==> config.mk <==
export PLATFORM = ihp-sg13g2
export DESIGN_NAME = mem_cmd_sequencer_flat
export DESIGN_NICKNAME = d
export VERILOG_FILES = /design/src/rtl/mem_cmd_sequencer_if.sv /design/src/rtl/mem_cmd_sequencer.sv /design/src/flat_wrapper.sv
export SDC_FILE = /design/constraint.sdc
export NUM_CORES = 1
export LEC_CHECK = 0
export ABC_AREA = 1
export BUFFER_PORTS_ARGS = -buffer_cell sg13g2_buf_2
export CAP_MARGIN = 20
export CORE_UTILIZATION = 62
export CTS_CLUSTER_DIAMETER = 150
export DETAILED_ROUTE_END_ITERATION = 12
export GPL_ROUTABILITY_DRIVEN = 1
export GPL_TIMING_DRIVEN = 0
export HOLD_SLACK_MARGIN = 0.02
export PLACE_DENSITY = 0.86
export SLEW_MARGIN = 10
export SYNTH_ARGS = -nofsm -noshare
export SYNTH_HDL_FRONTEND = slang
export SYNTH_SLANG_ARGS = --single-unit
export TNS_END_PERCENT = 1
==> constraint.sdc <==
create_clock -name i_clk -period 3.95 [get_ports i_clk]
set_clock_uncertainty 0.05 [all_clocks]
set_input_delay 0.9875 -clock i_clk [delete_from_list [all_inputs] [get_ports i_clk]]
set_output_delay 0.9875 -clock i_clk [all_outputs]
set_load 0.02 [all_outputs]
==> src/rtl/mem_cmd_sequencer_if.sv <==
// Command, memory-pin and response signals of mem_cmd_sequencer bundled as one interface.
// The sequencer uses the master modport; the memory/command environment uses slave.
interface mem_cmd_sequencer_if #(
  parameter int ADDR_WIDTH = 8,
  parameter int DATA_WIDTH = 32
);

  logic                  i_cmd_valid;
  logic                  o_cmd_ready;
  logic                  i_cmd_wr;
  logic [ADDR_WIDTH-1:0] i_cmd_addr;
  logic [DATA_WIDTH-1:0] i_cmd_data;

  logic                  o_EN;
  logic [ADDR_WIDTH-1:0] o_address;
  logic [DATA_WIDTH-1:0] o_data_in;
  logic [DATA_WIDTH-1:0] i_data_out;

  logic                  o_rsp_valid;
  logic                  i_rsp_ready;
  logic [DATA_WIDTH-1:0] o_rsp_data;

  logic                  o_busy;

  modport master (
    input  i_cmd_valid, i_cmd_wr, i_cmd_addr, i_cmd_data, i_data_out, i_rsp_ready,
    output o_cmd_ready, o_EN, o_address, o_data_in, o_rsp_valid, o_rsp_data, o_busy
  );

  modport slave (
    output i_cmd_valid, i_cmd_wr, i_cmd_addr, i_cmd_data, i_data_out, i_rsp_ready,
    input  o_cmd_ready, o_EN, o_address, o_data_in, o_rsp_valid, o_rsp_data, o_busy
  );

endinterface

==> src/rtl/mem_cmd_sequencer.sv <==
// Buffers write/read commands in a FIFO and issues them in order to a single-port memory.
// Define MEM_SEQ_CNT_EN to add saturating write/read-response counters (o_wr_count/o_rd_count).
module mem_cmd_sequencer #(
  parameter int ADDR_WIDTH = 8,
  parameter int DATA_WIDTH = 32,
  parameter int FIFO_DEPTH = 4,
  parameter int RD_LATENCY = 1
) (
  input  logic                 i_clk,
  input  logic                 i_rst,
  mem_cmd_sequencer_if.master  bus
`ifdef MEM_SEQ_CNT_EN
  ,
  output logic [15:0]          o_wr_count,
  output logic [15:0]          o_rd_count
`endif
);

  localparam int PTR_W = (FIFO_DEPTH < 2) ? 1 : $clog2(FIFO_DEPTH);
  localparam int CNT_W = PTR_W + 1;
  localparam int LAT_W = (RD_LATENCY < 1) ? 1 : $clog2(RD_LATENCY + 1);

  typedef enum logic [1:0] {
    IDLE,
    WR,
    RD_WAIT,
    RSP
  } state_e;

  state_e                state_q, state_d;

  logic                  fifoWr_q   [FIFO_DEPTH];
  logic [ADDR_WIDTH-1:0] fifoAddr_q [FIFO_DEPTH];
  logic [DATA_WIDTH-1:0] fifoData_q [FIFO_DEPTH];

  logic [PTR_W-1:0]      wrPtr_q, wrPtr_d;
  logic [PTR_W-1:0]      rdPtr_q, rdPtr_d;
  logic [CNT_W-1:0]      count_q, count_d;

  logic                  push;
  logic                  pop;
  logic                  fifoEmpty;
  logic                  fifoFull;
  logic                  headWr;
  logic [ADDR_WIDTH-1:0] headAddr;
  logic [DATA_WIDTH-1:0] headData;

  logic                  en_q, en_d;
  logic [ADDR_WIDTH-1:0] address_q, address_d;
  logic [DATA_WIDTH-1:0] dataIn_q, dataIn_d;
  logic                  rspValid_q, rspValid_d;
  logic [DATA_WIDTH-1:0] rspData_q, rspData_d;
  logic [LAT_W-1:0]      latCnt_q, latCnt_d;

  assign fifoEmpty = (count_q == '0);
  assign fifoFull  = (count_q == CNT_W'(FIFO_DEPTH));
  assign push      = bus.i_cmd_valid && !fifoFull;

  assign headWr    = fifoWr_q[rdPtr_q];
  assign headAddr  = fifoAddr_q[rdPtr_q];
  assign headData  = fifoData_q[rdPtr_q];

  // Entry storage needs no reset: the pointers and count define what is valid.
  always_ff @(posedge i_clk) begin
    if (push) begin
      fifoWr_q[wrPtr_q]   <= bus.i_cmd_wr;
      fifoAddr_q[wrPtr_q] <= bus.i_cmd_addr;
      fifoData_q[wrPtr_q] <= bus.i_cmd_data;
    end
  end

  always_comb begin
    wrPtr_d = wrPtr_q;
    rdPtr_d = rdPtr_q;
    count_d = count_q;
    if (push) begin
      wrPtr_d = wrPtr_q + PTR_W'(1);
    end
    if (pop) begin
      rdPtr_d = rdPtr_q + PTR_W'(1);
    end
    case ({push, pop})
      2'b10:   count_d = count_q + CNT_W'(1);
      2'b01:   count_d = count_q - CNT_W'(1);
      default: count_d = count_q;
    endcase
  end

  always_comb begin
    state_d    = state_q;
    pop        = 1'b0;
    en_d       = 1'b0;
    address_d  = address_q;
    dataIn_d   = dataIn_q;
    rspValid_d = rspValid_q;
    rspData_d  = rspData_q;
    latCnt_d   = latCnt_q;

    case (state_q)
      // IDLE and WR share the dispatch path so back-to-back writes issue every cycle.
      IDLE, WR: begin
        state_d = IDLE;
        if (!fifoEmpty) begin
          pop       = 1'b1;
          address_d = headAddr;
          latCnt_d  = '0;
          if (headWr) begin
            state_d  = WR;
            en_d     = 1'b1;
            dataIn_d = headData;
          end else begin
            state_d = RD_WAIT;
          end
        end
      end

      RD_WAIT: begin
        if (latCnt_q == LAT_W'(RD_LATENCY)) begin
          rspData_d  = bus.i_data_out;
          rspValid_d = 1'b1;
          state_d    = RSP;
        end else begin
          latCnt_d = latCnt_q + LAT_W'(1);
        end
      end

      RSP: begin
        if (bus.i_rsp_ready) begin
          rspValid_d = 1'b0;
          state_d    = IDLE;
        end
      end

      default: begin
        state_d = IDLE;
      end
    endcase
  end

  always_ff @(posedge i_clk or posedge i_rst) begin
    if (i_rst) begin
      state_q    <= IDLE;
      wrPtr_q    <= '0;
      rdPtr_q    <= '0;
      count_q    <= '0;
      en_q       <= 1'b0;
      address_q  <= '0;
      dataIn_q   <= '0;
      rspValid_q <= 1'b0;
      rspData_q  <= '0;
      latCnt_q   <= '0;
    end else begin
      state_q    <= state_d;
      wrPtr_q    <= wrPtr_d;
      rdPtr_q    <= rdPtr_d;
      count_q    <= count_d;
      en_q       <= en_d;
      address_q  <= address_d;
      dataIn_q   <= dataIn_d;
      rspValid_q <= rspValid_d;
      rspData_q  <= rspData_d;
      latCnt_q   <= latCnt_d;
    end
  end

  assign bus.o_cmd_ready = !fifoFull;
  assign bus.o_EN        = en_q;
  assign bus.o_address   = address_q;
  assign bus.o_data_in   = dataIn_q;
  assign bus.o_rsp_valid = rspValid_q;
  assign bus.o_rsp_data  = rspData_q;
  assign bus.o_busy      = !fifoEmpty || (state_q != IDLE);

`ifdef MEM_SEQ_CNT_EN
  logic [15:0] wrCount_q;
  logic [15:0] rdCount_q;

  always_ff @(posedge i_clk or posedge i_rst) begin
    if (i_rst) begin
      wrCount_q <= '0;
      rdCount_q <= '0;
    end else begin
      if ((state_q == WR) && (wrCount_q != 16'hFFFF)) begin
        wrCount_q <= wrCount_q + 16'd1;
      end
      if ((state_q == RSP) && bus.i_rsp_ready && (rdCount_q != 16'hFFFF)) begin
        rdCount_q <= rdCount_q + 16'd1;
      end
    end
  end

  assign o_wr_count = wrCount_q;
  assign o_rd_count = rdCount_q;
`endif

endmodule

==> src/flat_wrapper.sv <==
// flat-port wrapper written by rule: the top's interface ports become plain ports
module mem_cmd_sequencer_flat 
#(
  parameter int ADDR_WIDTH = 8,
  parameter int DATA_WIDTH = 32,
  parameter int FIFO_DEPTH = 4,
  parameter int RD_LATENCY = 1
)
  (i_clk, i_rst, bus_i_cmd_valid, bus_i_cmd_wr, bus_i_cmd_addr, bus_i_cmd_data, bus_i_data_out, bus_i_rsp_ready, bus_o_cmd_ready, bus_o_EN, bus_o_address, bus_o_data_in, bus_o_rsp_valid, bus_o_rsp_data, bus_o_busy);
  mem_cmd_sequencer_if #(.ADDR_WIDTH(ADDR_WIDTH), .DATA_WIDTH(DATA_WIDTH)) bus_i ();
  input  logic i_clk;
  input  logic i_rst;
  input wire logic [$bits(bus_i.i_cmd_valid)-1:0] bus_i_cmd_valid;
  input wire logic [$bits(bus_i.i_cmd_wr)-1:0] bus_i_cmd_wr;
  input wire logic [$bits(bus_i.i_cmd_addr)-1:0] bus_i_cmd_addr;
  input wire logic [$bits(bus_i.i_cmd_data)-1:0] bus_i_cmd_data;
  input wire logic [$bits(bus_i.i_data_out)-1:0] bus_i_data_out;
  input wire logic [$bits(bus_i.i_rsp_ready)-1:0] bus_i_rsp_ready;
  output wire logic [$bits(bus_i.o_cmd_ready)-1:0] bus_o_cmd_ready;
  output wire logic [$bits(bus_i.o_EN)-1:0] bus_o_EN;
  output wire logic [$bits(bus_i.o_address)-1:0] bus_o_address;
  output wire logic [$bits(bus_i.o_data_in)-1:0] bus_o_data_in;
  output wire logic [$bits(bus_i.o_rsp_valid)-1:0] bus_o_rsp_valid;
  output wire logic [$bits(bus_i.o_rsp_data)-1:0] bus_o_rsp_data;
  output wire logic [$bits(bus_i.o_busy)-1:0] bus_o_busy;
  assign bus_i.i_cmd_valid = bus_i_cmd_valid;
  assign bus_i.i_cmd_wr = bus_i_cmd_wr;
  assign bus_i.i_cmd_addr = bus_i_cmd_addr;
  assign bus_i.i_cmd_data = bus_i_cmd_data;
  assign bus_i.i_data_out = bus_i_data_out;
  assign bus_i.i_rsp_ready = bus_i_rsp_ready;
  assign bus_o_cmd_ready = bus_i.o_cmd_ready;
  assign bus_o_EN = bus_i.o_EN;
  assign bus_o_address = bus_i.o_address;
  assign bus_o_data_in = bus_i.o_data_in;
  assign bus_o_rsp_valid = bus_i.o_rsp_valid;
  assign bus_o_rsp_data = bus_i.o_rsp_data;
  assign bus_o_busy = bus_i.o_busy;
  mem_cmd_sequencer #(.ADDR_WIDTH(ADDR_WIDTH), .DATA_WIDTH(DATA_WIDTH), .FIFO_DEPTH(FIFO_DEPTH), .RD_LATENCY(RD_LATENCY)) u_core (.i_clk(i_clk), .i_rst(i_rst), .bus(bus_i));
endmodule
==> ihp-sg13g2_excerpts/config.mk <==
# Some lines of ihp-sg13g2/config.mk
# A value set with ?= is a default, which the design's own settings replace.
export DONT_USE_CELLS += \
sg13g2_lgcp_1 \
sg13g2_sighold \
sg13g2_slgcp_1 \
sg13g2_dfrbp_2
export IO_PLACER_V ?= Metal2
export IO_PLACER_H ?= Metal3
export MIN_ROUTING_LAYER    ?= Metal2
export MAX_ROUTING_LAYER    ?= Metal5
==> ihp-sg13g2_excerpts/tech.lef <==
# Some lines of ihp-sg13g2/lef/sg13g2_tech.lef
LAYER Metal2
  TYPE ROUTING ;
  DIRECTION VERTICAL ;
  PITCH 0.48 ;
  WIDTH 0.20 ;
END Metal2
LAYER Metal3
  TYPE ROUTING ;
  DIRECTION HORIZONTAL ;
  PITCH 0.42 ;
  WIDTH 0.20 ;
END Metal3
LAYER Metal4
  TYPE ROUTING ;
  DIRECTION VERTICAL ;
  PITCH 0.48 ;
  WIDTH 0.20 ;
END Metal4
LAYER Metal5
  TYPE ROUTING ;
  DIRECTION HORIZONTAL ;
  PITCH 0.42 ;
  WIDTH 0.20 ;
END Metal5
# Some lines of ihp-sg13g2/lef/sg13g2_stdcell.lef
SITE CoreSite
  CLASS CORE ;
  SIZE 0.48 BY 3.78 ;
END CoreSite
==> ihp-sg13g2_excerpts/setRC.tcl <==
# Some lines of ihp-sg13g2/setRC.tcl
# kohm/um and pF/um, for estimates until the routed wires are extracted.
set_layer_rc -layer Metal2 -resistance 2.53519E-03 -capacitance 1.69121E-04
set_layer_rc -layer Metal3 -resistance 1.54329E-03 -capacitance 1.82832E-04
set_layer_rc -layer Metal4 -resistance 6.31424E-04 -capacitance 1.66454E-04
set_layer_rc -layer Metal5 -resistance 6.84051E-04 -capacitance 8.57431E-05
set_wire_rc -signal -resistance 2.07259E-03 -capacitance 1.73072E-04
set_wire_rc -clock -resistance 2.48603E-03 -capacitance 1.44812E-04
==> ihp-sg13g2_excerpts/cells.lib <==
/* Excerpt of the cell library that the flow read, with its values unchanged. It holds, for a
   selection of cell families, the type with the most instances after synthesis (run 1). It also
   covers part of the worst setup path after synthesis (run 1). Some of that path's arcs have their
   delay table, in full. Of an arc's conditions, only those that set its delay on the path are kept.
   The other tables are samples, cut to their first index points. Everything else is left out. */
/* ihp-sg13g2/lib/sg13g2_stdcell_typ_1p20V_25C.lib */
library (sg13g2_stdcell_typ_1p20V_25C) {
  delay_model : table_lookup;
  capacitive_load_unit (1,pf);
  leakage_power_unit : "1pW";
  time_unit : "1ns";
  voltage_unit : "1V";
  input_threshold_pct_fall : 50;
  input_threshold_pct_rise : 50;
  nom_temperature : 25;
  nom_voltage : 1.2;
  output_threshold_pct_fall : 50;
  output_threshold_pct_rise : 50;
  slew_lower_threshold_pct_fall : 20;
  slew_lower_threshold_pct_rise : 20;
  slew_upper_threshold_pct_fall : 80;
  slew_upper_threshold_pct_rise : 80;
  operating_conditions (sg13g2_stdcell_typ_1p20V_25C) {
    process : 1;
    temperature : 25;
    voltage : 1.2;
  }
  lu_table_template (TIMING_DELAY_7x7ds1) {
    variable_1 : input_net_transition;
    variable_2 : total_output_net_capacitance;
  }
  power_lut_template (passive_POWER_7x1ds1) {
    variable_1 : input_transition_time;
  }
  cell (sg13g2_a21oi_1) {
    area : 9.072;
    cell_leakage_power : 114.477;
    pin (Y) {
      direction : "output";
      function : "!((A1*A2)+B1)";
    }
    pin (A1) {
      direction : "input";
      capacitance : 0.00301392;
    }
    pin (A2) {
      direction : "input";
      capacitance : 0.00304949;
    }
    pin (B1) {
      direction : "input";
      capacitance : 0.00287829;
    }
  }
  cell (sg13g2_a21oi_2) {
    area : 14.5152;
    pin (Y) {
      direction : "output";
      function : "!((A1*A2)+B1)";
      timing () {
        related_pin : "B1";
        timing_sense : negative_unate;
        timing_type : combinational;
        when : "(A1 * !A2)";
        cell_rise (TIMING_DELAY_7x7ds1) {
          index_1 ("0.0186, 0.0966, 0.174, 0.3294, 0.6408, 1.263, 2.5074");
          index_2 ("0.001, 0.0468, 0.078, 0.1296, 0.216, 0.36, 0.6");
          values ( \
            "0.0401992, 0.177198, 0.267732, 0.416975, 0.666553, 1.08196, 1.77466", \
            "0.0660543, 0.212434, 0.303201, 0.452871, 0.702881, 1.11871, 1.81278", \
            "0.0811689, 0.246335, 0.338157, 0.487712, 0.737717, 1.15453, 1.84717", \
            "0.101726, 0.305888, 0.406276, 0.560024, 0.810386, 1.22611, 1.91903", \
            "0.129708, 0.396979, 0.519972, 0.694218, 0.957056, 1.37613, 2.06865", \
            "0.166471, 0.522301, 0.680492, 0.899651, 1.20706, 1.66057, 2.36242", \
            "0.214104, 0.6855, 0.900527, 1.18816, 1.58371, 2.13, 2.91472" \
          );
        }
      }
    }
    pin (A1) {
      direction : "input";
      capacitance : 0.00581304;
    }
    pin (A2) {
      direction : "input";
      capacitance : 0.00608028;
    }
    pin (B1) {
      direction : "input";
      capacitance : 0.00564011;
    }
  }
  cell (sg13g2_buf_16) {
    area : 45.36;
    pin (X) {
      direction : "output";
      function : "A";
      timing () {
        related_pin : "A";
        timing_sense : positive_unate;
        timing_type : combinational;
        cell_fall (TIMING_DELAY_7x7ds1) {
          index_1 ("0.0186, 0.0966, 0.174, 0.3294, 0.6408, 1.263, 2.5074");
          index_2 ("0.001, 0.3744, 0.624, 1.0368, 1.728, 2.88, 4.8");
          values ( \
            "0.0631229, 0.12956, 0.165312, 0.223308, 0.320019, 0.480939, 0.749005", \
            "0.100157, 0.167888, 0.203552, 0.261638, 0.358405, 0.519348, 0.78702", \
            "0.124746, 0.194519, 0.230303, 0.288416, 0.385101, 0.546034, 0.813954", \
            "0.160312, 0.234926, 0.270804, 0.328902, 0.425571, 0.586231, 0.854067", \
            "0.208986, 0.292811, 0.329244, 0.386726, 0.482565, 0.643289, 0.910704", \
            "0.26891, 0.367907, 0.406347, 0.464199, 0.560185, 0.719694, 0.985989", \
            "0.346639, 0.465055, 0.50836, 0.569306, 0.66554, 0.826143, 1.0922" \
          );
        }
      }
    }
    pin (A) {
      direction : "input";
      capacitance : 0.0170499;
    }
  }
  cell (sg13g2_dfrbpq_1) {
    area : 48.9888;
    cell_leakage_power : 510.516;
    pin (Q) {
      direction : "output";
      function : "IQ";
    }
    pin (CLK) {
      direction : "input";
      capacitance : 0.00276968;
      internal_power () {
        rise_power (passive_POWER_7x1ds1) {
          index_1 ("0.0186, 0.0966, 0.174");
          values ( \
            "0.0110468, 0.0106605, 0.0106869" \
          );
        }
      }
    }
    pin (D) {
      direction : "input";
      capacitance : 0.00141962;
    }
    pin (RESET_B) {
      direction : "input";
      capacitance : 0.00508666;
    }
    ff (IQ,IQN) {
      clear : "RESET_B'";
      clocked_on : "CLK";
      next_state : "D";
    }
  }
  cell (sg13g2_inv_1) {
    area : 5.4432;
    cell_leakage_power : 63.0032;
    pin (Y) {
      direction : "output";
      function : "!(A)";
    }
    pin (A) {
      direction : "input";
      capacitance : 0.00286745;
    }
  }
  cell (sg13g2_nand2_1) {
    area : 7.2576;
    cell_leakage_power : 81.2456;
    pin (Y) {
      direction : "output";
      function : "!(A*B)";
    }
    pin (A) {
      direction : "input";
      capacitance : 0.00288593;
    }
    pin (B) {
      direction : "input";
      capacitance : 0.00297812;
    }
  }
  cell (sg13g2_o21ai_1) {
    area : 9.072;
    cell_leakage_power : 126.64;
    pin (Y) {
      direction : "output";
      function : "!((A1+A2)*B1)";
      timing () {
        related_pin : "A2";
        timing_sense : negative_unate;
        timing_type : combinational;
        cell_rise (TIMING_DELAY_7x7ds1) {
          index_1 ("0.0186, 0.0966, 0.174, 0.3294, 0.6408, 1.263, 2.5074");
          index_2 ("0.001, 0.0234, 0.039, 0.0648, 0.108, 0.18, 0.3");
          values ( \
            "0.0584838, 0.216364, 0.323736, 0.501108, 0.797254, 1.29094, 2.11355", \
            "0.0878974, 0.251992, 0.359716, 0.537206, 0.834034, 1.32767, 2.1505", \
            "0.108542, 0.286795, 0.394957, 0.572486, 0.869307, 1.3633, 2.186", \
            "0.138326, 0.351492, 0.466028, 0.646014, 0.942668, 1.43697, 2.25916", \
            "0.182284, 0.454787, 0.590403, 0.787454, 1.09313, 1.58775, 2.4096", \
            "0.246029, 0.602823, 0.773941, 1.01491, 1.36082, 1.8818, 2.7062", \
            "0.341258, 0.812032, 1.03885, 1.34698, 1.78162, 2.39048, 3.28783" \
          );
        }
      }
    }
    pin (A1) {
      direction : "input";
      capacitance : 0.00337155;
    }
    pin (A2) {
      direction : "input";
      capacitance : 0.0033406;
    }
    pin (B1) {
      direction : "input";
      capacitance : 0.00320963;
    }
  }
}
### Word level (Yosys, flattened, before mapping)

Memories as Yosys holds them, arrays and structs flattened. A register that Yosys moved wholly into a read port is not among the register bits.
Cells that the tools add are included.

* flip-flop bits (word level): 44
* memory bits (writable): 164
* bits of input ports: 77
* output and inout bits: 76
* memories kept: 3

* add/subtract/negate cells: 5
* eq/ne operators: 9
* muxes and demuxes: 19
* bitwise gates (word level): 1
* reductions and logical operators: 17

Memories
* u_core.fifoData_q: words 4, width 32, read ports 1, clocked after Yosys merged registers in 1, write ports 1, RTL line mem_cmd_sequencer.sv:34 `logic [DATA_WIDTH-1:0] fifoData_q [FIFO_DEPTH];`
* u_core.fifoAddr_q: words 4, width 8, read ports 1, clocked after Yosys merged registers in 1, write ports 1, RTL line mem_cmd_sequencer.sv:33 `logic [ADDR_WIDTH-1:0] fifoAddr_q [FIFO_DEPTH];`
* u_core.fifoWr_q: words 4, width 1, read ports 1, clocked after Yosys merged registers in 0, write ports 1, RTL line mem_cmd_sequencer.sv:32 `logic fifoWr_q [FIFO_DEPTH];`

Operators by type and width (number)
* $mux 1: 11
* $mux 2: 4
* $reduce_and 2->1: 4
* $reduce_bool 2->1: 4
* $eq 2x2->1 const B: 3
* $pmux 2 s3: 1
* $pmux 3 s2: 1
* $reduce_and 3->1: 2
* $add 2x1->2 const B: 2
* $eq 2x1->1 const B: 2
* $ne 2x2->1 const B: 2
* $pmux 1 s2: 2
* $add 3x1->3 const B: 1
* $eq 3x3->1 const B: 1
* $logic_not 3->1: 1
* $sub 3x1->3 const B: 1
* $logic_not 1->1: 2
* $logic_not 2->1: 1
* $ne 2x1->1 const B: 1
* $reduce_or 2->1: 1
* $add 1x1->1 const B: 1
* $logic_and 1x1->1: 1
* $logic_or 1x1->1: 1
* $not 1->1: 1

### Depth between registers and ports, before layout

Gate-level depths: netlist (run 1).

* word-level depth: 5
* mapped depth: 10
* mapped depth without buffers: 7

### Worst setup path before layout (run 1)

OpenSTA, ideal clock, no wires.

* path kind: input -> register
* start: input port bus_i_cmd_valid
* end: memory u_core.fifoData_q[1][0]
* library setup time: 0.126 ns
* arrival time: 1.514 ns
* required time: 3.774 ns
* path slack: 2.260 ns
* stages: 7
* path through: inv_1 -> a21oi_2 -> nand3_1 -> buf_2 -> buf_16 -> buf_8 -> o21ai_1

* longest elaborated chain between the ends: 3

Ends and longest elaborated chain
* start: declaration: RTL line flat_wrapper.sv:13 `input wire logic [$bits(bus_i.i_cmd_valid)-1:0] bus_i_cmd_valid;`
* $logic_and 1x1->1: RTL line mem_cmd_sequencer.sv:57 `assign push = bus.i_cmd_valid && !fifoFull;`
* $mux 1: RTL line mem_cmd_sequencer.sv:65 `if (push) begin`
* $mux 1 (implied by the code): RTL line mem_cmd_sequencer.sv:68 `fifoData_q[wrPtr_q] <= bus.i_cmd_data;`
* end: declaration: RTL line mem_cmd_sequencer.sv:34

No other way between the ends.

### Worst setup path in the final report (run 1)

* start: input port bus_i_cmd_valid
* end: memory u_core.fifoData_q[1][21]

Same word-level chain as after synthesis.

### Use of the excerpt's cells after synthesis (run 1)

Instances and area
* o21ai_1: number 329, total area 2984.7 µm²
* dfrbpq_1: number 248, total area 12149.2 µm²
* nand2_1: number 189, total area 1371.7 µm²
* inv_1: number 132, total area 718.5 µm²
* a21oi_1: number 46, total area 417.3 µm²
* buf_16: number 4, total area 181.4 µm²
* a21oi_2: number 1, total area 14.5 µm²
* types not in the excerpt (17): number 202, total area 2683.5 µm²
* all cells: number 1151, total area 20520.9 µm²

### Worst setup path after synthesis (run 1), arc by arc

OpenSTA, ideal clock, no wires.

* path kind: input -> register
* arrival at the input port: 0.9875 ns

Arc by arc
* inv_1: arc A->Y, edge in and out rise->fall, slew at the input 0.0000 ns, fanout 1, load capacitance 0.0055 pF, cell delay 0.0244 ns, output arrival 1.0119 ns
* a21oi_2: arc B1->Y, edge in and out fall->rise, slew at the input 0.0199 ns, fanout 5, load capacitance 0.0146 pF, cell delay 0.0813 ns, output arrival 1.0932 ns
* nand3_1: arc A->Y, edge in and out rise->fall, slew at the input 0.0879 ns, fanout 1, load capacitance 0.0026 pF, cell delay 0.0769 ns, output arrival 1.1701 ns
* buf_2: arc A->X, edge in and out fall->fall, slew at the input 0.0585 ns, fanout 2, load capacitance 0.0203 pF, cell delay 0.1058 ns, output arrival 1.2759 ns
* buf_16: arc A->X, edge in and out fall->fall, slew at the input 0.0446 ns, fanout 10, load capacitance 0.0925 pF, cell delay 0.0919 ns, output arrival 1.3678 ns
* buf_8: arc A->X, edge in and out fall->fall, slew at the input 0.0338 ns, fanout 10, load capacitance 0.0315 pF, cell delay 0.0811 ns, output arrival 1.4489 ns
* o21ai_1: arc A2->Y, edge in and out fall->rise, slew at the input 0.0278 ns, fanout 1, load capacitance 0.0014 pF, cell delay 0.0649 ns, output arrival 1.5138 ns

* arrival time: 1.5138 ns
* required time: 3.7735 ns
* path slack: 2.2598 ns

==> results.sh, run 1 <==
export IMPL_layout_commonest_cell="o21ai_1"
export IMPL_worstSetupPathType="in -> reg"
export IMPL_areaGrowthSynthToFinish_pct=23.78
export IMPL_final_layout_size_suffix_gt1_share_pct=18.28
export IMPL_htreeDepth=3
export IMPL_root_buffer="buf_8"
export IMPL_io_pins=153
export IMPL_p_clk_share_pct=19.1
export IMPL_worstSetupStartpointType="input pin"
export IMPL_p_per_area_nw_per_um2=425.3
export IMPL_dp_hpwl_mm=34.71
export IMPL_antenna_cells=0
export IMPL_layout_common_cells="o21ai_1 (329), dfrbpq_1 (248), nand2_1 (189)"
export IMPL_ant_nets=0
export IMPL_grt_pass1_wl_mm=71.14
export IMPL_gp_congestion=0.6055
export IMPL_netSwitchingPower_mw=3.113
export IMPL_drv_fanout=0
export IMPL_overflow=0
export IMPL_synth_warnings=1
export IMPL_taps=0
export IMPL_status="completed"
export IMPL_worst_slack_ns=1.709
export IMPL_yosysTopAreaCell="dfrbpq_1"
export IMPL_dominantRegCellSynth="dfrbpq_1"
export IMPL_routed_via_density=5.956
export IMPL_hold_viol_final=0
export IMPL_holdCritPathClass="reg -> reg"
export IMPL_switching_share_pct=28.82
export IMPL_start_util_pct=63.66
export IMPL_synth_cell_area_um2=20520
export IMPL_dpl_instance_area_um2=23740
export IMPL_syn_area_per_cell_um2=17.83
export IMPL_cts_setup_buffers=0
export IMPL_dr_total_vias=9512
export IMPL_synthCells=1151
export IMPL_setup_viol=0
export IMPL_antenna_found_initial=0
export IMPL_synth_top_area_share_pct=59.20
export IMPL_required_ns=4.05
export IMPL_grt_max_degree=9
export IMPL_top_layer="Metal5"
export IMPL_drc=0
export IMPL_drt_pre_antenna_iters=5
export IMPL_comb_power_share_pct=30.6
export IMPL_fin_hold_ws_ns=0.2381
export IMPL_grt_total_usage_pct=13.03
export IMPL_clock_sinks=248
export IMPL_cts_made_buffers=40
export IMPL_maxSlewViolCount=0
export IMPL_max_freq_mhz=446.3
export IMPL_ctsLongestPathBuffers=3
export IMPL_synth_area_leaders="dfrbpq_1 (59%), o21ai_1 (15%), nand2_1 (6.7%), buf_8 (4.3%), inv_1 (3.5%)"
export IMPL_cts_reportedPaths_clkPinSlew_ns=0.03
export IMPL_final_setup_tns_ns=0
export IMPL_synth_cell_types=24
export IMPL_vdd_ir_drop_max_uv=10820
export IMPL_cts_hold_buf=0
export IMPL_drv_cap=0
export IMPL_cts_resized=0
export IMPL_crit_fanout=8
export IMPL_coreArea_um2=32230
export IMPL_wl_metal3_mm=20.56
export IMPL_p_leak_nw=635.0
export IMPL_fp_dieArea_um2=47060
export IMPL_nets=1675
export IMPL_routed_wl_mm=46.45
export IMPL_port_buffer_count=152
export IMPL_tritoncts="built"
export IMPL_clock_latency_ns=0.29
export IMPL_avgRoutedWirePerCell_um=29.09
export IMPL_max_slew_margin_pct=82.23
export IMPL_arrival_ns=2.34
export IMPL_final_area_um2=25400
export IMPL_rsz0062_at_grt="false"
export IMPL_wl_metal2_mm=23.29
export IMPL_post_place_ws_ns=1.418
export IMPL_wl_metal4_mm=2.547
export IMPL_dieWidth_um=216.9
export IMPL_worstMarginPinSlew_ns=0.4456
export IMPL_seqPwrFrac_pct=50.3
export IMPL_rows=47
export IMPL_period_share_pct=56.72
export IMPL_ys_seq_area_share_pct=59.20
export IMPL_die_height_um=216.9
export IMPL_synth_seq_cells=248
export IMPL_period_needed_ns=2.241
export IMPL_p_int_mw=7.688
export IMPL_cp_end_kind="flip-flop"
export IMPL_grt_pass1_vias=9642
export IMPL_drt_iter0_drc=621
[state kept, by name (all words and copies together), names as in the netlist]
| name | cells |
|---|---|
| u_core.count_q | 3 |
| u_core.fifoWr_q | 4 |
| u_core.bus.o_rsp_data | 32 |
| u_core.bus.o_data_in | 32 |
| u_core.bus.o_EN | 1 |
| u_core.fifoData_q | 128 |
| u_core.bus.o_rsp_valid | 1 |
| u_core.fifoAddr_q | 32 |
| u_core.wrPtr_q | 2 |
| u_core.rdPtr_q | 2 |
| u_core.bus.o_address | 8 |
| u_core.latCnt_q | 1 |
| u_core.state_q | 2 |
[path summary, 6_finish.rpt]
path                                         start                       end  slack (ns)  depth (start not counted)
min in group asynchronous                    i_rst  u_core.bus.o_data_in[25]        1.24                          4
max in group asynchronous                    i_rst  u_core.bus.o_rsp_data[8]        2.10                          6
max reg2reg                      u_core.rdPtr_q[0]  u_core.bus.o_data_in[12]        1.99                         11
min                        u_core.fifoData_q[2][4]   u_core.fifoData_q[2][4]        0.24                          2
min reg2reg                u_core.fifoData_q[2][4]   u_core.fifoData_q[2][4]        0.24                          2
max                                bus_i_cmd_valid  u_core.fifoData_q[1][21]        1.71                         11
[critical path, cell delays in order]
cell and delay [ns]:
buf_2 0.06, inv_1 0.04, a21oi_2 0.05, nand3_1 0.06, buf_2 0.10, buf_16 0.08, buf_1 0.35, buf_16 0.18
buf_1 0.27, nand2_2 0.09, o21ai_1 0.06
[synth_stat cells (2+ instances only)]
cell type  number
a21oi_1        46
and2_1          2
buf_1          15
buf_16          4
buf_2          15
buf_4           6
buf_8          37
dfrbpq_1      248
inv_1         132
mux2_1         32
nand2_1       189
nand2_2        33
nand3_1         5
nand3b_1        2
nor2_1         44
nor2_2          2
o21ai_1       329
xnor2_1         4
[area by class of cell]
class                      instances  area, um^2
tie                              164        1190
inverter                         133       729.4
timing repair buffer             242        2032
clock buffer                      41        1664
multi-input combinational        692        6249
buffer                            77        1386
fill                            1233        6835
sequential                       248       12150
[stage by stage]
step,instances,power (mW),utilization (%)
floorplan,1314,7.445,-
global placement,1466,8.328,71.61
detailed placement,1556,8.656,73.63
CTS,1597,10.77,78.80
global route,1597,11.27,78.80
finish,1597,10.80,78.80
[power groups by stage]
stage | logic (mW) | clock network (mW) | registers, mW
floorplan | 1.92 | 0 | 5.53
global placement | 2.94 | 0 | 5.39
detailed placement | 3.22 | 0 | 5.44
CTS | 3.28 | 2.05 | 5.43
global route | 3.62 | 2.14 | 5.51
finish | 3.31 | 2.06 | 5.44
[layer usage]
metal / up-vias / global-route usage [%]
Metal1: 4694 / -
Metal2: 4393 / 32.28
Metal3: 415 / 20.53
Metal4: 10 / 0.6235
Metal5: - / 0
[logic make-up after synthesis]
group / after synthesis / share of synthesized area, %
muxes: 32 / 2.829
buffers and inverters: 210 / 10.31
other: 1 / 0.03537
AOI/OAI and AO/OA: 377 / 16.71
and+or+nand+nor: 279 / 10.63
xor gates and xnor gates: 4 / 0.2829
DFF: 248 / 59.20
Note: power is estimated with default switching activity, not from simulation.
==> run 2: changes to the inputs <==
--- a/config.mk
+++ b/config.mk
@@ -8,13 +8,13 @@
 export ABC_AREA = 1
 export BUFFER_PORTS_ARGS = -buffer_cell sg13g2_buf_2
 export CAP_MARGIN = 20
-export CORE_UTILIZATION = 62
+export CORE_UTILIZATION = 57
 export CTS_CLUSTER_DIAMETER = 150
 export DETAILED_ROUTE_END_ITERATION = 12
 export GPL_ROUTABILITY_DRIVEN = 1
 export GPL_TIMING_DRIVEN = 0
 export HOLD_SLACK_MARGIN = 0.02
-export PLACE_DENSITY = 0.86
+export PLACE_DENSITY = 0.79
 export SLEW_MARGIN = 10
 export SYNTH_ARGS = -nofsm -noshare
 export SYNTH_HDL_FRONTEND = slang
==> constraint.sdc (replaced) <==
create_clock -name i_clk -period 2.2 [get_ports i_clk]
set_clock_uncertainty 0.05 [all_clocks]
set_input_delay 0.55 -clock i_clk [delete_from_list [all_inputs] [get_ports i_clk]]
set_output_delay 0.55 -clock i_clk [all_outputs]
set_load 0.02 [all_outputs]
==> results.sh, run 2 (synthesized netlist as in run 1, its figures left out) <==
export IMPL_status="completed"
export IMPL_p_per_area_nw_per_um2=761.2
export IMPL_grt_pass1_wl_mm=69.18
export IMPL_htreeDepth=3
export IMPL_crit_path_max_incr_delay_ns=0.28
export IMPL_p_leak_nw=788.5
export IMPL_routed_via_density=5.762
export IMPL_largest_register="u_core.fifoData_q"
export IMPL_largest_reg_flops=128
export IMPL_wl_metal4_mm=1.745
export IMPL_crit_fanout=8
export IMPL_worstSetupStartpointType="flip-flop"
export IMPL_clock_sinks=248
export IMPL_final_layout_size_suffix_gt1_share_pct=18.36
export IMPL_regToRegSetupSlack_ns=0.22
export IMPL_fp_dieArea_um2=50510
export IMPL_drv_fanout=0
export IMPL_overflow=0
export IMPL_drc=0
export IMPL_clock_latency_ns=0.29
export IMPL_cts_reportedPaths_clkPinSlew_ns=0.03
export IMPL_max_freq_mhz=506.0
export IMPL_antenna_cells=0
export IMPL_crit_chain="buf_8 -> buf_1 -> a21oi_1 -> o21ai_1 -> nand2_1 -> nor2_2 -> buf_8 -> buf_1 -> buf_8 -> buf_1 -> nand2_1 -> o21ai_1"
export IMPL_areaGrowthSynthToFinish_pct=23.75
export IMPL_drv_cap=0
export IMPL_dp_hpwl_mm=34.46
export IMPL_io_pins=153
export IMPL_coreArea_um2=35030
export IMPL_grt_pass1_vias=9528
export IMPL_max_slew_margin_pct=81.37
export IMPL_final_setup_tns_ns=0
export IMPL_worstMarginPinSlew_ns=0.4670
export IMPL_cts_hold_buf=0
export IMPL_routed_wl_mm=45.75
export IMPL_dieWidth_um=224.7
export IMPL_maxSlewViolCount=0
export IMPL_port_buffer_count=152
export IMPL_hold_viol_final=0
export IMPL_rows=49
export IMPL_root_buffer="buf_8"
export IMPL_ctsLongestPathBuffers=3
export IMPL_min_path_cells=2
export IMPL_grt_total_usage_pct=11.87
export IMPL_cts_setup_buffers=0
export IMPL_wl_metal3_mm=21.26
export IMPL_antenna_found_initial=0
export IMPL_drt_iter0_drc=518
export IMPL_gp_congestion=0.6077
export IMPL_tritoncts="built"
export IMPL_nets=1674
export IMPL_dr_total_vias=9196
export IMPL_reg2reg_to="u_core.bus.o_data_in[24]"
export IMPL_required_ns=2.30
export IMPL_worstSetupPathType="reg -> reg"
export IMPL_ant_nets=0
export IMPL_fillers=1556
export IMPL_rsz0062_at_grt="false"
export IMPL_period_share_pct=89.82
export IMPL_setup_viol=0
export IMPL_taps=0
export IMPL_avgRoutedWirePerCell_um=28.66
export IMPL_vdd_ir_drop_max_uv=19760
export IMPL_layout_common_cells="o21ai_1 (329), dfrbpq_1 (248), nand2_1 (189)"
export IMPL_slowest_stage="buf_1"
export IMPL_cts_made_buffers=40
export IMPL_arrival_ns=2.07
export IMPL_drt_pre_antenna_iters=4
export IMPL_min_to="u_core.fifoData_q[3][17]"
export IMPL_hold_start="u_core.fifoData_q[3][17]"
export IMPL_fin_hold_ws_ns=0.2382
export IMPL_cp_end_kind="flip-flop"
export IMPL_die_height_um=224.7
export IMPL_grt_max_degree=9
export IMPL_reg2reg_depth=12
export IMPL_period_needed_ns=1.976
export IMPL_cts_resized=0
export IMPL_wl_metal2_mm=22.74
export IMPL_crit_reg2reg_launch="u_core.rdPtr_q[0]"
export IMPL_start_util_pct=58.58
export IMPL_layout_commonest_cell="o21ai_1"
export IMPL_holdCritPathClass="reg -> reg"
[run 2: worst max path at each step]
stage | start | end | slack, ns | cells after the start
after floorplan | i_rst | u_core.bus.o_EN | 0.66 | 1
after global placement | i_rst | u_core.bus.o_data_in[12] | 0.28 | 2
after detailed placement | bus_i_cmd_valid | u_core.fifoData_q[1][18] | 0.06 | 11
after CTS | u_core.rdPtr_q[0] | u_core.bus.o_data_in[24] | 0.22 | 12
after global routing | u_core.rdPtr_q[0] | u_core.bus.o_data_in[27] | 0.05 | 12
final | u_core.rdPtr_q[0] | u_core.bus.o_data_in[24] | 0.22 | 12
[run 2: routing by layer]
layer	GRT usage [%]	share of wire [%]	vias to the layer above
Metal4	0.2768	3.8	0
Metal3	19.69	46	246
Metal1	-	-	4681
Metal5	0	0	-
Metal2	28.42	50	4269
[run 2: metrics by stage]
step	utilization [%]	std cells	instance area (um^2)	total power [mW]	worst slack (ns)
floorplan	-	1314	21710	13.36	0.6602
detailed placement	67.75	1555	23730	15.51	0.05768
global placement	65.90	1466	23080	14.97	0.2782
finish	72.50	1596	25390	19.33	0.2239
global route	72.50	1596	25390	20.17	0.05023
CTS	72.50	1596	25390	19.29	0.2165
[run 2: area by class of cell]
cell class	count	area, um^2	share of cell area [%]
multi-input cells	692	6249	24.61
tie cells	164	1190	4.687
inverters	133	731.2	2.879
repair buffers	241	2025	7.974
clock buffers	41	1664	6.552
flip-flops and latches	248	12150	47.84
plain buffers	77	1386	5.459
[run 2: power breakdown]
part	internal (mW)	switching [mW]
sequential	9.01	0.709
combinational	2.38	3.52
clock	2.41	1.30
[run 2: worst max-delay path, delay by kind of cell, from the launching register on]
family | cells | cell delay, ns
buffers and inverters | 6 | 0.99
AND/OR/NAND/NOR | 3 | 0.36
AO/OA/AOI/OAI | 3 | 0.23
flip-flops | 1 | 0.18
==> run 3: changes to the inputs <==
--- a/config.mk
+++ b/config.mk
@@ -5,7 +5,6 @@
 export SDC_FILE = /design/constraint.sdc
 export NUM_CORES = 1
 export LEC_CHECK = 0
-export ABC_AREA = 1
 export BUFFER_PORTS_ARGS = -buffer_cell sg13g2_buf_2
 export CAP_MARGIN = 20
 export CORE_UTILIZATION = 57
@@ -14,7 +13,7 @@
 export GPL_ROUTABILITY_DRIVEN = 1
 export GPL_TIMING_DRIVEN = 0
 export HOLD_SLACK_MARGIN = 0.02
-export PLACE_DENSITY = 0.79
+export PLACE_DENSITY = 0.8
 export SLEW_MARGIN = 10
 export SYNTH_ARGS = -nofsm -noshare
 export SYNTH_HDL_FRONTEND = slang
==> results.sh, run 3 <==
export IMPL_status="completed"
export IMPL_final_layout_size_suffix_gt1_share_pct=25.88
export IMPL_routed_via_density=5.784
export IMPL_layout_commonest_cell="dfrbpq_1"
export IMPL_p_per_area_nw_per_um2=816.8
export IMPL_io_pins=153
export IMPL_period_share_pct=77.94
export IMPL_taps=0
export IMPL_cts_made_buffers=40
export IMPL_slowest_stage="nor3_2"
export IMPL_grt_total_usage_pct=9.425
export IMPL_dr_total_vias=5923
export IMPL_hold_start="u_core.state_q[0]"
export IMPL_dpl_instance_area_um2=22090
export IMPL_setup_viol=0
export IMPL_yosysTopAreaCell="dfrbpq_1"
export IMPL_arrival_ns=1.83
export IMPL_cts_hold_buf=0
export IMPL_synth_top_area_share_pct=63.31
export IMPL_antenna_cells=0
export IMPL_drv_cap=0
export IMPL_max_freq_mhz=583.2
export IMPL_ant_nets=0
export IMPL_wl_metal4_um=219
export IMPL_drt_iter0_drc=268
export IMPL_gp_congestion=0.5000
export IMPL_ys_seq_area_share_pct=63.31
export IMPL_avgRoutedWirePerCell_um=32.99
export IMPL_largest_register="u_core.fifoData_q"
export IMPL_drt_pre_antenna_iters=4
export IMPL_root_buffer="buf_8"
export IMPL_coreArea_um2=33180
export IMPL_dp_hpwl_mm=25.47
export IMPL_start_util_pct=57.83
export IMPL_reg2reg_depth=7
export IMPL_fin_hold_ws_ns=0.2329
export IMPL_cp_startpoint="bus_i_cmd_valid"
export IMPL_crit_cells=7
export IMPL_final_area_um2=23750
export IMPL_holdCritPathClass="reg -> reg"
export IMPL_crit_path_max_incr_delay_ns=0.33
export IMPL_grt_pass1_wl_mm=50.93
export IMPL_vdd_ir_drop_max_uv=8921
export IMPL_maxSlewViolCount=0
export IMPL_cts_reportedPaths_clkPinSlew_ns=0.02
export IMPL_grt_pass1_vias=6620
export IMPL_worstMarginPinSlew_ns=0.4919
export IMPL_synthCells=622
export IMPL_syn_area_per_cell_um2=30.85
export IMPL_drc=0
export IMPL_synth_area_leaders="dfrbpq_1 (63%), mux2_1 (19%), mux4_1 (8.1%), mux2_2 (3.3%), buf_8 (1.7%)"
export IMPL_largest_reg_flops=128
export IMPL_rsz0062_at_grt="false"
export IMPL_wl_metal2_mm=18.35
export IMPL_grt_max_degree=9
export IMPL_period_needed_ns=1.715
export IMPL_yosys_top_cells_count="dfrbpq_1 (248), mux2_1 (204), mux4_1 (41)"
export IMPL_port_buffer_count=152
export IMPL_crit_fanout=8
export IMPL_die_height_um=218.5
export IMPL_wl_metal3_mm=15.21
export IMPL_ctsLongestPathBuffers=3
export IMPL_final_setup_tns_ns=0
export IMPL_post_synth_top_count_cell="dfrbpq_1"
export IMPL_htreeDepth=3
export IMPL_routed_wl_mm=33.79
export IMPL_layout_common_cells="dfrbpq_1 (248), mux2_1 (204), tiehi (164)"
export IMPL_required_ns=2.32
export IMPL_crit_family="buffers and inverters"
export IMPL_crit_buf_inv=4
export IMPL_worstSetupStartpointType="input pin"
export IMPL_dieWidth_um=218.5
export IMPL_clock_sinks=248
export IMPL_clock_latency_ns=0.29
export IMPL_rows=48
export IMPL_cp_end_kind="flip-flop"
export IMPL_synth_cell_area_um2=19190
export IMPL_synth_cell_types=31
export IMPL_antenna_found_initial=0
export IMPL_max_slew_margin_pct=80.38
export IMPL_finalPower_mw=19.40
export IMPL_crit_reg2reg_launch="u_core.count_q[0]"
export IMPL_crit_chain="buf_2 -> inv_1 -> a21o_1 -> nor3_2 -> buf_8 -> buf_1 -> mux2_2"
export IMPL_cts_resized=0
export IMPL_overflow=0
export IMPL_worstSetupPathType="in -> reg"
export IMPL_dominantRegCellSynth="dfrbpq_1"
export IMPL_drv_fanout=0
export IMPL_nets=1102
export IMPL_synth_seq_cells=248
export IMPL_p_leak_nw=797.4
export IMPL_areaGrowthSynthToFinish_pct=23.77
export IMPL_hold_viol_final=0
export IMPL_tritoncts="built"
export IMPL_min_path_cells=1
export IMPL_synth_warnings=1
export IMPL_fp_dieArea_um2=47730
export IMPL_cts_setup_buffers=0
[run 3: cell count changes in the layout (fill, tap and decap cells not counted), sizes merged, moves of 42 or more]
cell / before / now
o21ai: 329 / 5
nand2: 222 / 7
mux2: 32 / 236
inv: 133 / 9
buf: 359 / 282
nor2: 46 / 4
[run 3: final cells by class]
cell class                 count  area, um^2
timing repair buffer         198        1713
buffer                        43       633.2
tie                          164        1190
multi-input combinational    321        6350
clock buffer                  41        1664
fill                        1299        9431
sequential                   248       12150
inverter                       9       50.80
[run 3: worst paths after layout]
kind,endpoint,slack (ns)
setup / recovery,u_core.fifoData_q[0][6],0.49
max in group asynchronous,u_core.bus.o_rsp_data[18],0.80
hold reg to reg,u_core.latCnt_q,0.23
hold / removal,u_core.latCnt_q,0.23
setup reg to reg,u_core.fifoData_q[0][6],0.55
min in group asynchronous,u_core.bus.o_rsp_data[5],0.75
[run 3: per-layer routing]
metal,part of all wire [%],global-route usage (%)
Metal5,0,0
Metal4,0.65,0
Metal3,45,15.24
Metal2,54,23.29
[run 3: logic make-up after synthesis]
kind of cell	share of synthesized area (%)
multiplexers	30.76
flip-flops	63.31
buffers and inverters	3.555
AND/OR/NAND/NOR	1.163
AO/OA/AOI/OAI	0.7941
XOR/XNOR	0.3782
other	0.03782
[run 3: metrics by stage]
| stage | setup slack [ns] | utilization (%) | std cells |
|---|---|---|---|
| after CTS | 0.4607 | 71.58 | 1024 |
| after global routing | 0.3906 | 71.58 | 1024 |
| after detailed placement | 0.2162 | 66.56 | 983 |
| after floorplan | 0.6602 | - | 785 |
| final | 0.4854 | 71.58 | 1024 |
| after global placement | 0.1788 | 65.56 | 937 |
[run 3: power by group]
group | total [mW] | internal (mW) | switching, mW
combinational | 5.66 | 3.44 | 2.22
clock | 3.67 | 2.41 | 1.26
sequential | 10.1 | 9.29 | 0.774
[run 3: worst reg2reg max path, delay by kind of cell (launching register included)]
family | cells | stage delay, ns
AND/OR/NAND/NOR | 2 | 0.38
flip-flops | 1 | 0.18
multiplexers | 1 | 0.25
AO/OA/AOI/OAI | 1 | 0.15
buffers and inverters | 3 | 0.53
